## src/rtl/fetch_stage.sv

```systemverilog
// Instruction-fetch stage: owns the PC, runs a level req/ack handshake with imem, feeds IF/ID.
// Optional perf counters are built only when FETCH_PERF_CNT_EN is defined.
//
// state | meaning
// IDLE  | first cycle after reset release, no request
// FETCH | request to imem at pc held until ack
// HOLD  | fetched instr parked while downstream stalls, no request
module fetch_stage #(
  parameter int unsigned           ADDR_WIDTH  = 32,
  parameter int unsigned           INSTR_WIDTH = 32,
  parameter logic [ADDR_WIDTH-1:0] RESET_PC    = '0,
  parameter int unsigned           PC_STEP     = 4
) (
  input  logic                   clk,
  input  logic                   rst,
  input  logic                   i_stall,
  input  logic                   i_redirect,
  input  logic [ADDR_WIDTH-1:0]  i_redirect_pc,
  output logic                   o_imem_req,
  output logic [ADDR_WIDTH-1:0]  o_imem_addr,
  input  logic                   i_imem_ack,
  input  logic [INSTR_WIDTH-1:0] i_imem_data,
  output logic                   o_valid,
  output logic [ADDR_WIDTH-1:0]  o_pc,
  output logic [INSTR_WIDTH-1:0] o_instr,
  output logic                   o_write_en,
  output logic [31:0]            o_fetch_cnt,
  output logic [31:0]            o_stall_cnt
);

  typedef enum logic [1:0] {IDLE, FETCH, HOLD} state_t;

  localparam logic [ADDR_WIDTH-1:0] STEP = ADDR_WIDTH'(PC_STEP);

  state_t                 state, state_n;
  logic [ADDR_WIDTH-1:0]  pc, pc_n;
  logic                   drop, drop_n;
  logic                   flush_pend, flush_pend_n;
  logic [INSTR_WIDTH-1:0] hold_instr, hold_instr_n;
  logic                   valid_n;
  logic [ADDR_WIDTH-1:0]  opc_n;
  logic [INSTR_WIDTH-1:0] oinstr_n;
  logic                   deliver;

  assign o_imem_req  = (state == FETCH);
  assign o_imem_addr = pc;
  assign o_write_en  = ~i_stall;

  always_ff @(posedge clk or negedge rst) begin
    if (!rst) begin
      state      <= IDLE;
      pc         <= RESET_PC;
      drop       <= 1'b0;
      flush_pend <= 1'b0;
      hold_instr <= '0;
      o_valid    <= 1'b0;
      o_pc       <= '0;
      o_instr    <= '0;
    end else begin
      state      <= state_n;
      pc         <= pc_n;
      drop       <= drop_n;
      flush_pend <= flush_pend_n;
      hold_instr <= hold_instr_n;
      o_valid    <= valid_n;
      o_pc       <= opc_n;
      o_instr    <= oinstr_n;
    end
  end

  always_comb begin
    state_n      = state;
    pc_n         = pc;
    drop_n       = drop;
    flush_pend_n = flush_pend;
    hold_instr_n = hold_instr;
    valid_n      = o_valid;
    opc_n        = o_pc;
    oinstr_n     = o_instr;
    deliver      = 1'b0;

    if (i_redirect) begin
      // Only a FETCH without ack this cycle leaves a response in flight to discard.
      pc_n         = i_redirect_pc;
      state_n      = FETCH;
      drop_n       = (state == FETCH) && !i_imem_ack;
      flush_pend_n = i_stall;
      if (!i_stall) valid_n = 1'b0;
    end else begin
      case (state)
        IDLE: state_n = FETCH;
        FETCH: begin
          if (i_imem_ack) begin
            drop_n = 1'b0;
            if (!drop) begin
              if (i_stall || flush_pend) begin
                hold_instr_n = i_imem_data;
                state_n      = HOLD;
              end else begin
                deliver  = 1'b1;
                valid_n  = 1'b1;
                opc_n    = pc;
                oinstr_n = i_imem_data;
                pc_n     = pc + STEP;
              end
            end
          end
        end
        HOLD: begin
          if (!i_stall && !flush_pend) begin
            deliver  = 1'b1;
            valid_n  = 1'b1;
            opc_n    = pc;
            oinstr_n = hold_instr;
            pc_n     = pc + STEP;
            state_n  = FETCH;
          end
        end
        default: state_n = IDLE;
      endcase
      // A flush deferred by a stall becomes the bubble on the first free cycle.
      if (!i_stall && !deliver) valid_n = 1'b0;
      if (!i_stall) flush_pend_n = 1'b0;
    end
  end

`ifdef FETCH_PERF_CNT_EN
  logic [31:0] fetch_cnt;
  logic [31:0] stall_cnt;

  always_ff @(posedge clk or negedge rst) begin
    if (!rst) begin
      fetch_cnt <= 32'h0;
      stall_cnt <= 32'h0;
    end else begin
      fetch_cnt <= fetch_cnt + 32'(deliver);
      stall_cnt <= stall_cnt + 32'(i_stall);
    end
  end

  assign o_fetch_cnt = fetch_cnt;
  assign o_stall_cnt = stall_cnt;
`else
  assign o_fetch_cnt = 32'h0;
  assign o_stall_cnt = 32'h0;
`endif

endmodule

```

## config.mk

```make
export PLATFORM = asap7
export DESIGN_NAME = fetch_stage
export DESIGN_NICKNAME = d
export VERILOG_FILES = /design/src/rtl/fetch_stage.sv
export SDC_FILE = /design/constraint.sdc
export NUM_CORES = 1
export LEC_CHECK = 0
export ABC_AREA = 1
export ABC_CLOCK_PERIOD_IN_PS = 960
export BUFFER_PORTS_ARGS = -buffer_cell BUFx2_ASAP7_75t_R
export CAP_MARGIN = 40
export CORE_MARGIN = 1
export CORE_UTILIZATION = 55
export CORNER = WC
export CTS_CLUSTER_DIAMETER = 10
export CTS_CLUSTER_SIZE = 25
export DETAILED_ROUTE_END_ITERATION = 6
export PLACE_DENSITY = 0.83
export REMOVE_ABC_BUFFERS = 1
export SYNTH_ARGS = -nofsm -noshare
export SYNTH_HDL_FRONTEND = slang
export SYNTH_SLANG_ARGS = --single-unit
export TNS_END_PERCENT = 1
```

## constraint.sdc

```tcl
# times in ps, capacitances in fF
create_clock -name clk -period 960 [get_ports clk]
set_input_delay 96 -clock clk [delete_from_list [all_inputs] [get_ports clk]]
set_output_delay 96 -clock clk [all_outputs]
set_load 3 [all_outputs]
```

[Yosys cells after proc, flatten, opt, wreduce, memory -nomap -nowiden]
Cells that the tools add are included.
Storage, ports and cells
  bits in registers: 133
  input bits: 69
  output and inout port bits: 163
  word-level logic and storage cells: 89
Operators by class
  add/sub/neg operators: 1
  eq/ne operators: 17
  multiplexer cells: 40
  bitwise logic cells: 3
  reduce and logical (&&, ||, !) cells: 20
Operators with widths (count)
  32-bit 2-to-1 mux: 13
  32-bit case mux with 2 select lines: 3
  32-bit by 3-bit adder with 32-bit output, second input constant: 1
  1-bit 2-to-1 mux: 16
  6-bit AND reduction: 2
  2-bit 2-to-1 mux: 5
  5-bit AND reduction: 2
  3-bit inequality test, second input constant: 3
  2-bit inequality test, second input constant: 4
  4-bit by 3-bit inequality test with 1-bit output, second input constant: 2
  3-bit by 2-bit inequality test with 1-bit output, second input constant: 2
  2-bit case mux with 3 select lines: 1
  2-bit nonzero test: 3
  1-bit logical NOT: 4
  2-bit by 1-bit inequality test with 1-bit output, second input constant: 2
  4-bit by 2-bit inequality test with 1-bit output, second input constant: 1
  4-bit inequality test, second input constant: 1
  1-bit case mux with 2 select lines: 2
  4-bit AND reduction: 1
  4-bit nonzero test: 1
  1-bit logical AND: 3
  1-bit inverter: 3
  3-bit nonzero test: 1
  2-bit by 1-bit == test with 1-bit output, second input constant: 1
  4 further kinds: 4

[Depth between registers and ports, before layout]
Gate-level depths: netlist of run 1.
  word-level depth: 10
  depth in mapped cells: 10
  gate-level depth less buffers: 9

[Worst setup path after synthesis of run 1]
Ideal clock, no wire load.
  path kind: reg-to-reg
  from: register state[0]
  to: register pc[24] (netlist: o_imem_addr[24])
  library setup time: 38.0 ps
  arrival time: 382.8 ps
  required time: 922.0 ps
  slack: 539.3 ps
  cell stages (with the launch flop): 10
  path buffers: 2
  clock period less this slack: 420.7 ps
  path through: DFFASRHQNx1 > INVx2 > NOR2x1 > NAND2x1 > OAI21x1 > NOR2x1 > NAND2x2 > BUFx12f > BUFx3 > OAI21x1
On the way
  word-level cells in the longest chain between the ends: 3
  elaborated cells on any way between the ends: 10
  classes of those cells: eq/ne (6); mux (2); reduce/logical (2)
Ends and longest elaborated chain
  start, declared: line 35  | state_t state, state_n;
  start signal, assigned: line 60  | state <= state_n;
  2-bit by 1-bit == test with 1-bit output / 2-bit == test (equally long branches): line 90  | case (state)
  3-bit inequality test (no line), or another cell as far along
  5-bit AND reduction (no line) / 32-bit 2-to-1 mux (equally long branches)
  end signal, assigned: line 61  | pc <= pc_n;
  end, declared: line 36  | logic [ADDR_WIDTH-1:0] pc, pc_n;
Several ways; a longest one is shown, not always the timed one.
A chain may end at the register's enable or synchronous reset.

[Worst setup path in the final report of run 1]
  from: register state[1]
  to: register o_instr[3]
On the way
  word-level cells in the longest chain between the ends: 3
  elaborated cells on any way between the ends: 9
  classes of those cells: eq/ne (6); mux (1); reduce/logical (2)
Ends and longest elaborated chain
  2-bit == test / 2-bit by 1-bit == test with 1-bit output (equally long branches): line 90
  2-bit inequality test (no line), or another cell as far along
  6-bit AND reduction (no line)
  end signal, assigned: line 67  | o_instr <= oinstr_n;
  end, declared: line 25  | output logic [INSTR_WIDTH-1:0] o_instr,
Several ways; a longest one is shown, not always the timed one.

==> results of run 1 <==
routing by layer:
layer | vias up | share of wire | GRT usage
M7 | - | 0 | 0
M6 | 0 | 0 | 0
M5 | 0 | 0.051 | 0.03394
M4 | 145 | 0.11 | 0.04150
M3 | 504 | 0.48 | 0.1911
M2 | 4248 | 0.36 | 0.2225
M1 | 3027 | - | -
worst paths after layout:
check	start	slack [ps]	depth (start not counted)	to
min in group asynchronous	rst	24	2	hold_instr[1]
max in group asynchronous	rst	711	3	hold_instr[11]
worst max register to register	state[1]	218	8	o_instr[3]
worst max-delay path	state[1]	218	8	o_instr[3]
worst min register to register	o_instr[8]	83	1	o_instr[8]
worst min-delay path	i_imem_data[13]	8	2	hold_instr[13]
state kept, by name, indices dropped and copies added (netlist names):
name,cells
drop,1
o_valid,1
o_pc,32
o_instr,32
state,2
flush_pend,1
hold_instr,32
o_imem_addr,32
through the flow:
step | hold WS [ps] | area (um2) | setup TNS [ps] | worst slack [ps] | power (mW)
5_1_grt | 0.1397 | 137.8 | 0 | 206.2 | 0.6565
3_5_place_dp | 84.64 | 132.1 | 0 | 259.1 | 0.5023
6_report | 8.196 | 137.8 | 0 | 218.2 | 0.6336
2_1_floorplan | 67.75 | 116.1 | -25070 | -412.1 | 0.4427
3_3_place_gp | 83.85 | 132.1 | 0 | 272.9 | 0.4985
4_1_cts | 0.9492 | 137.6 | 0 | 255.4 | 0.6361
worst max-delay path, cell delays in order (launching register included):
cell	delay [ps]
DFFASRHQNx1	105
INVx1	33
NAND2x1	93
OA21x2	69
NOR2x1	28
NAND2x2	97
BUFx6f	111
NOR2x1	60
AOI21x1	27
layout make-up:
cell class / instances / area [um2] / share of cell area
timing repair buffer: 179 / 13.28 / 0.09640
clock buffer: 24 / 4.636 / 0.03365
clock inverter: 8 / 0.7144 / 0.005185
multi-input combinational: 524 / 52.05 / 0.3778
tie: 197 / 8.617 / 0.06254
inverter: 112 / 4.972 / 0.03608
sequential: 133 / 50.42 / 0.3659
tap: 106 / 3.091 / 0.02243
logic make-up after synthesis:
family | count (synthesis) | share of synthesized area
and+or+nand+nor | 301 | 0.2332
buffers and inverters | 226 | 0.1252
AOI/OAI and AO/OA | 210 | 0.1930
DFF | 133 | 0.4300
xor gates and xnor gates | 13 | 0.01778
other | 2 | 0.0007462
cells in the final DEF, fill, tap and decap left out, types with 3 or more instances in the layout:
master / instances
AND2x2: 26
INVx2: 3
BUFx2: 174
NAND2x2: 4
NOR2x1: 121
DFFASRHQNx1: 133
BUFx10: 21
INVx4: 4
INVx3: 3
OAI21x1: 75
XOR2x2: 13
BUFx3: 3
AND3x1: 4
TIEHIx1: 133
AOI21x1: 47
NOR2x2: 3
NAND3x1: 6
OA21x2: 40
TIELOx1: 64
NAND2x1: 132
AO21x1: 46
INVx1: 108
power groups by stage:
stage	sequential, mW	clock [mW]	combinational [mW]
floorplan	0.241	0	0.202
global placement	0.246	0	0.253
detailed placement	0.247	0	0.255
CTS	0.244	0.135	0.257
global route	0.248	0.140	0.269
finish	0.244	0.134	0.256
what timing repair did:
item / 4_1_cts / 5_1_grt
hold endpoints to repair: 2 / 7
hold buffers: 2 / 3
setup buffers: 0 / 0
==> metrics, run 1 <==
status finished, final reports clean; Worst-path clk slew 23 ps; Slew @ Worst Pin 316.3 ps; Tcrit/Tclk final 0.7727; fraction of registers with async set/reset 1.000; Area Overhead vs Synth 17.52%; CTS tree done; Die H 16.60 um; Row Count 53; ranking of synthesized cells by area DFFASRHQNx1, NAND2x1, NOR2x1, OAI21x1, BUFx2; flops & latches, synth 133; # H-tree levels 4; fraction of the yosys area taken by sequential cells 0.4300; P_int 389.4 uW; post-synth cell types 28; Worst setup EP type flip-flop; Leak 1234 nW; class of the worst hold path in2reg; ys flop type DFFASRHQNx1; clock sink total 133; core footprint 207.9 um2; nets@finish 1,233; Startpoint Class flip-flop; cell taking the most area after synthesis DFFASRHQNx1; final setup fails 0; Die Area 275.5 um2; DP HPWL 1677 um; Routed WL per cell 1.735 um; root cell of the clock tree BUFx4; Clock Power Share 0.211; CP Max Fanout 79; sequential share of power 0.385; fillers 1,174; Ys Warns 1; Sw Pwr 243.0 uW; Tmin final 741.8 ps; Synth Instances 885; Total Wirelength 2226 um; M4 wire len 251 um; Residual DRC 0; via count 7,924; antenna diode count 0; relative slew slack 0.01164; WS Path Type reg2reg; final instance count without filler cells 1,283; sw frac 0.3836; Final Util 0.6628; cts repair resizes 0; IO Count 232; Power Dens Cells 4599 nW/um2; Mapped Area 117.2 um2; Final Max Tran Viols 0; M3 Wirelength 1060 um; Clock Latency Late Sink 123 ps; synth cell count leaders DFFASRHQNx1, NAND2x1, NOR2x1; worst endpoint data arrival time 822 ps; Clock Path Buffers 2; vias in the first global route 7,446; WP data required 1040 ps; FMAX 1.348 GHz; DR pass1 iterations 4; DRT iter0 DRCs 154; most frequent cell after synthesis DFFASRHQNx1; placed insts 1,246; Setup Skew 8.411 ps; combinational power share 0.404; RSZ-0062 raised after global routing no; Global Route Usage Sum 0.09918; final hold violations 0; VDD IR max 1729 uV; port bufs 167; total gr overflow 0; total CTS buffers 17; Antenna Nets Post-Route 0; Initial Utilization 0.5640; first-pass GRT wire length 3606 um; pin count of the biggest net entering global routing 87; Die Span X 16.60 um; drt via density 6.176; mean area per synthesized cell 0.1325 um2; routability congestion estimate 0.5435; M2 WL 799 um; share of the synthesized area in the top cell type 0.4300; max-cap check violation count 0; layout cell share with drive strength beyond 1 0.2566
(Power assumes the default switching activity.)
==> run 2, diff against run 1 <==
ABC_CLOCK_PERIOD_IN_PS = 600   (was 960)
CORE_UTILIZATION = 50   (was 55)
PLACE_DENSITY = 0.79   (was 0.83)
clock period = 600 ps   (was 960 ps; I/O delays follow)
==> run 2 against run 1 <==
  * Core utilization fell by 3.3 points
  * Count of clock-buffer cells in the layout fell by 3
  * Non-clock buffer count rose by 105
  * Worst hold slack got worse by 0.79 ps
  * Flip-flop and latch count did not move
  * Routed wire length rose by 6.5%
  * Largest cell class unchanged
==> metrics, run 2 (synthesized netlist as in run 1, its figures left out) <==
Tcrit/Tclk final 0.8985 (was 0.7727); VDD IR max 2553 uV (was 1729 uV); total gr overflow 0 (unchanged); Initial Utilization 0.5074 (was 0.5640); Startpoint Class flip-flop (unchanged); routability congestion estimate 0.5542 (was 0.5435); DRT iter0 DRCs 108 (was 154); r2r endpoint o_instr[18] (was o_instr[3]); Die H 17.31 um (was 16.60 um); hold_sp i_redirect (was i_imem_data[13]); fillers 1,222 (was 1,174); worst endpoint data arrival time 624 ps (was 822 ps); Worst setup EP type flip-flop (unchanged); CTS Hold Bufs 96 (was 2); Clock Path Buffers 2 (unchanged); CP Max Fanout 17 (was 79); status finished, final reports clean (unchanged); WP data required 685 ps (was 1040 ps); root cell of the clock tree BUFx4 (unchanged); cts repair resizes 0 (unchanged); Die Area 299.7 um2 (was 275.5 um2); placed insts 1,259 (was 1,246); final hold violations 0 (unchanged); Row Count 56 (was 53); Global Route Usage Sum 0.09604 (was 0.09918); IO Count 232 (unchanged); final instance count without filler cells 1,394 (was 1,283); drt via density 6.032 (was 6.176); RSZ-0062 raised after global routing no (unchanged); Final Max Tran Viols 0 (unchanged); pin count of the biggest net entering global routing 65 (was 87); Multi-input gate area 52.05 um2 (unchanged); Tmin final 539.1 ps (was 741.8 ps); total power 1.009 mW (was 633.6 uW); # H-tree levels 4 (unchanged); M2 WL 858 um (was 799 um); Die Span X 17.31 um (was 16.60 um); Hold Slack 7.411 ps (was 8.196 ps); vias in the first global route 7,909 (was 7,446); final setup fails 0 (unchanged); Total Wirelength 2371 um (was 2226 um); Post-CTS Setup Bufs 0 (unchanged); Slew @ Worst Pin 231.5 ps (was 316.3 ps); M4 wire len 263 um (was 251 um); Power Dens Cells 6935 nW/um2 (was 4599 nW/um2); antenna diode count 0 (unchanged); Residual DRC 0 (unchanged); sequential share of power 0.387 (was 0.385); Antenna Nets Post-Route 0 (unchanged); first-pass GRT wire length 3802 um (was 3606 um); P_int 613.2 uW (was 389.4 uW); Area Overhead vs Synth 24.08% (was 17.52%); combinational power share 0.416 (was 0.404); relative slew slack 0.2766 (was 0.01164); max-cap check violation count 0 (unchanged); Worst-path clk slew 21 ps (was 23 ps); Sw Pwr 394.2 uW (was 243.0 uW); via count 8,408 (was 7,924); CTS tree done (unchanged); clock sink total 133 (unchanged); hold endpoint state[1] (was hold_instr[13]); class of the worst hold path in2reg (unchanged); Leak 1334 nW (was 1234 nW); Setup Skew 8.666 ps (was 8.411 ps); commonest non-fill, non-tap cell in the layout BUFx2 (unchanged); M3 Wirelength 1139 um (was 1060 um); Max Used Layer M5 (unchanged); most frequent cells in the layout BUFx2, DFFASRHQNx1, TIEHIx1 (unchanged); layout cell share with drive strength beyond 1 0.3175 (was 0.2566); WS Path Type reg2reg (unchanged); Clock Power Share 0.197 (was 0.211); sw frac 0.3908 (was 0.3836); port bufs 167 (unchanged); total CTS buffers 17 (unchanged); nets@finish 1,338 (was 1,233); DP HPWL 1700 um (was 1677 um); Reg area 50.42 um2 (unchanged); Hold Crit Depth 3 (was 2); FF-to-FF setup slack 61 ps (was 218 ps); FMAX 1.855 GHz (was 1.348 GHz); core footprint 231.1 um2 (was 207.9 um2); worst reg2reg startpoint state[0] (was state[1]); reg2reg path depth 8 (unchanged); DR pass1 iterations 3 (was 4); Clock Latency Late Sink 123 ps (about the same); Routed WL per cell 1.701 um (was 1.735 um)
## run 2: cell types whose count changed in the layout (fill, tap and decap cells not counted), moves of 2 or more
cell | previous run | this run
INVx3 | 3 | 7
BUFx2 | 174 | 274
BUFx10 | 21 | 17
BUFx5 | 1 | 5
BUFx6f | 2 | 4
## run 2: power groups by stage
stage	Sequential [mW]	Clock [mW]	Combinational, mW
floorplan	0.385	0	0.322
global placement	0.393	0	0.406
detailed placement	0.395	0	0.410
CTS	0.390	0.202	0.420
global route	0.396	0.208	0.442
finish	0.391	0.199	0.419
## run 2: cell type report
type,instances,share of cell area
multi-input combinational,524,0.3578
sequential,133,0.3466
timing repair buffer,284,0.1460
tie,197,0.05924
inverter,112,0.03418
clock buffer,21,0.02746
tap,112,0.02245
clock inverter,11,0.006214
## run 2: layer usage
layer / vias up / GRT usage
M1: 3237 / -
M2: 4491 / 0.2227
M3: 539 / 0.1849
M4: 141 / 0.03672
M5: 0 / 0.03060
M6: 0 / 0
M7: - / 0
## run 2: worst max-delay path by stage
stage	from	to	cells after the start
2_1_floorplan	state[1]	o_imem_addr[10]	7
3_3_place_gp	state[0]	o_instr[26]	8
3_5_place_dp	state[0]	o_instr[16]	8
4_1_cts	state[0]	o_instr[16]	8
5_1_grt	state[0]	o_instr[18]	8
6_report	state[0]	o_instr[18]	8
## run 2: critical path, stage by stage, from the launching register on
cell and delay, ps:
DFFASRHQNx1 111, INVx2 34, NAND2x1 28, OAI21x1 44, NOR2x1 36, NAND2x2 66, BUFx2 106, NOR2x1 44
AOI21x1 25
## run 2: stage by stage
| stage | instance area (um2) | util | setup WS [ps] | TNS (ps) |
|---|---|---|---|---|
| final | 145.5 | 0.6295 | 60.92 | 0 |
| after global routing | 145.5 | 0.6295 | 31.53 | 0 |
| after CTS | 145.0 | 0.6273 | 61.67 | 0 |
| after detailed placement | 133.1 | 0.5758 | 65.14 | 0 |
| after global placement | 133.1 | 0.5758 | 79.31 | 0 |
| after floorplan | 116.1 | - | -772.1 | -59918 |
==> run 3, diff against run 2 <==
ABC_AREA = 0   (was 1)
CORE_UTILIZATION = 49   (was 50)
==> run 3 against run 2 <==
  * Flip-flop and latch count unchanged
  * Cell area is 5.2% lower
  * Critical path depth decreased by 3
  * Largest cell class is now flip-flops and latches
  * Highest routed layer unchanged
==> metrics, run 3 <==
WS Path Type reg2reg (unchanged); Final Util 0.6414 (was 0.6295); Setup Skew 8.111 ps (was 8.666 ps); IO Count 232 (unchanged); Slew @ Worst Pin 241.1 ps (was 231.5 ps); Worst-path clk slew 23 ps (was 21 ps); Die Area 281.3 um2 (was 299.7 um2); Final Max Tran Viols 0 (unchanged); WP data required 690 ps (was 685 ps); total power 840.9 uW (was 1.009 mW); ys flop type DFFASRHQNx1 (unchanged); total gr overflow 0 (unchanged); DR pass1 iterations 4 (was 3); clock sink total 133 (unchanged); CP Buf/Inv Count 0 (was 2); hold_sp i_stall (was i_redirect); vias in the first global route 7,791 (was 7,909); Leak 1263 nW (was 1334 nW); Die Span X 16.77 um (was 17.31 um); CP Depth 5 (was 8); Clock Path Buffers 2 (unchanged); layout cell share with drive strength beyond 1 0.4311 (was 0.3175); worst reg2reg startpoint o_imem_addr[3] (was state[0]); RSZ-0062 raised after global routing no (unchanged); flops & latches, synth 133 (unchanged); # H-tree levels 4 (unchanged); most frequent cells in the layout BUFx2, DFFASRHQNx1, TIEHIx1 (unchanged); pin count of the biggest net entering global routing 48 (was 65); mean area per synthesized cell 0.1403 um2 (was 0.1325 um2); drt via density 6.463 (was 6.032); relative slew slack 0.2464 (was 0.2766); cells along the critical path OR4x1 > OR4x1 > AOI211x1 > XNOR2x2 > OA21x2 (was INVx2 > NAND2x1 > OAI21x1 > NOR2x1 > NAND2x2 > BUFx2 > NOR2x1 > AOI21x1); reg2reg path depth 5 (was 8); core footprint 214.9 um2 (was 231.1 um2); antenna diode count 0 (unchanged); ranking of synthesized cells by area DFFASRHQNx1, NAND2x1, BUFx2, OA21x2, INVx1 (was DFFASRHQNx1, NAND2x1, NOR2x1, OAI21x1, BUFx2); CP Max Fanout 7 (was 17); critical path's slowest cell DFFASRHQNx1 (unchanged); post-layout instance area 137.9 um2 (was 145.5 um2); DRT iter0 DRCs 200 (was 108); Initial Utilization 0.4976 (was 0.5074); share of the synthesized area in the top cell type 0.4714 (was 0.4300); final setup fails 0 (unchanged); Routed WL per cell 1.931 um (was 1.701 um); fraction of the yosys area taken by sequential cells 0.4714 (was 0.4300); FMAX 1.902 GHz (was 1.855 GHz); Residual DRC 0 (unchanged); Synth Instances 762 (was 885); max-cap check violation count 0 (unchanged); VDD IR max 2175 uV (was 2553 uV); worst endpoint data arrival time 616 ps (was 624 ps); Row Count 54 (was 56); nets@finish 1,233 (was 1,338); DP Area 124.5 um2 (was 133.1 um2); post-synth cell types 31 (was 28); Hold Crit Depth 3 (unchanged); Startpoint Class flip-flop (unchanged); Post-CTS Setup Bufs 0 (unchanged); most frequent cell after synthesis DFFASRHQNx1 (unchanged); via count 8,298 (was 8,408); Power Dens Cells 6099 nW/um2 (was 6935 nW/um2); CTS tree done (unchanged); total CTS buffers 17 (unchanged); status finished, final reports clean (unchanged); root cell of the clock tree BUFx4 (unchanged); fraction of registers with async set/reset 1.000 (unchanged); Mapped Area 106.9 um2 (was 117.2 um2); fillers 1,110 (was 1,222); commonest non-fill, non-tap cell in the layout BUFx2 (unchanged); CP top delay family simple AND/OR/NAND/NOR gates (unchanged); Tmin final 525.8 ps (was 539.1 ps); Clock Latency Late Sink 123 ps (about the same); Total Wirelength 2480 um (was 2371 um); Critical path origin o_imem_addr[3] (was state[0]); DP HPWL 1707 um (was 1700 um); Antenna Nets Post-Route 0 (unchanged); Area Overhead vs Synth 28.92% (was 24.08%); largest stage delay on the critical path 117 ps (was 111 ps); Die H 16.77 um (was 17.31 um); first-pass GRT wire length 3851 um (was 3802 um); Ys Warns 1 (unchanged); Critical Path Most Common Cell OR4x1 (was NOR2x1); synth cell count leaders DFFASRHQNx1, BUFx2, INVx1 (was DFFASRHQNx1, NAND2x1, NOR2x1); class of the worst hold path in2reg (unchanged); Tcrit/Tclk final 0.8764 (was 0.8985); Worst setup EP type flip-flop (unchanged); cell taking the most area after synthesis DFFASRHQNx1 (unchanged); routability congestion estimate 0.5559 (was 0.5542); port bufs 167 (unchanged); Global Route Usage Sum 0.1054 (was 0.09604); final hold violations 0 (unchanged)
run 3: cell families (layout without fill, tap and decap cells):
logic type | Yosys count | after routing | synth area share
other | 2 | 197 | 0.0008180
AO/OA/AOI/OAI | 202 | 202 | 0.2224
XOR/XNOR | 11 | 11 | 0.01650
AND/OR/NAND/NOR | 196 | 196 | 0.1684
buffers and inverters | 218 | 437 | 0.1205
flip-flops | 133 | 133 | 0.4714
run 3: per-layer routing:
metal / track usage / vias up / wire length, um
M1: - / 3056 / -
M6: 0 / 0 / 0
M3: 0.2099 / 660 / 1215
M5: 0.03515 / 0 / 109
M4: 0.03546 / 141 / 304
M7: 0 / - / 0
M2: 0.2384 / 4441 / 851
run 3: timing repair:
action | in CTS | in global routing
endpoints found under the setup margin | 0 | 0
hold buffers | 99 | 13
endpoints found under the hold margin | 167 | 13
run 3: power breakdown:
part	internal [mW]	switching [mW]
Combinational	0.135	0.152
Clock	0.123	0.0859
Sequential	0.299	0.0447
Total	0.556	0.283
run 3: cell type report:
type | instances | area (um2) | share of cell area
clock buffer | 22 | 4.330 | 0.03141
clock inverter | 9 | 0.8019 | 0.005816
inverter | 106 | 4.651 | 0.03374
multi-input combinational | 409 | 43.57 | 0.3160
sequential | 133 | 50.42 | 0.3657
tap | 108 | 3.149 | 0.02284
tie | 197 | 8.617 | 0.06250
timing repair buffer | 300 | 22.34 | 0.1620
run 3: worst paths after layout:
check / to / slack (ps)
worst min register to register: o_instr[15] / 84
min in group asynchronous: o_imem_addr[23] / 21
max in group asynchronous: hold_instr[16] / 444
worst max-delay path: o_imem_addr[18] / 74
worst max register to register: o_imem_addr[18] / 74
worst min-delay path: o_valid / 6
run 3: stage by stage:
stage	worst slack (ps)	TNS (ps)	hold slack (ps)	std cells
CTS	79.50	0	0.1597	1271
floorplan	-721.4	-53085	31.75	845
finish	74.17	0	5.620	1284
detailed placement	84.65	0	84.19	1141
global route	63.00	0	0.1796	1284
global placement	93.06	0	83.56	1141
run 3: worst min-delay path: stages:
cell and delay [ps]:
BUFx2 23, BUFx2 36, AO21x1 33
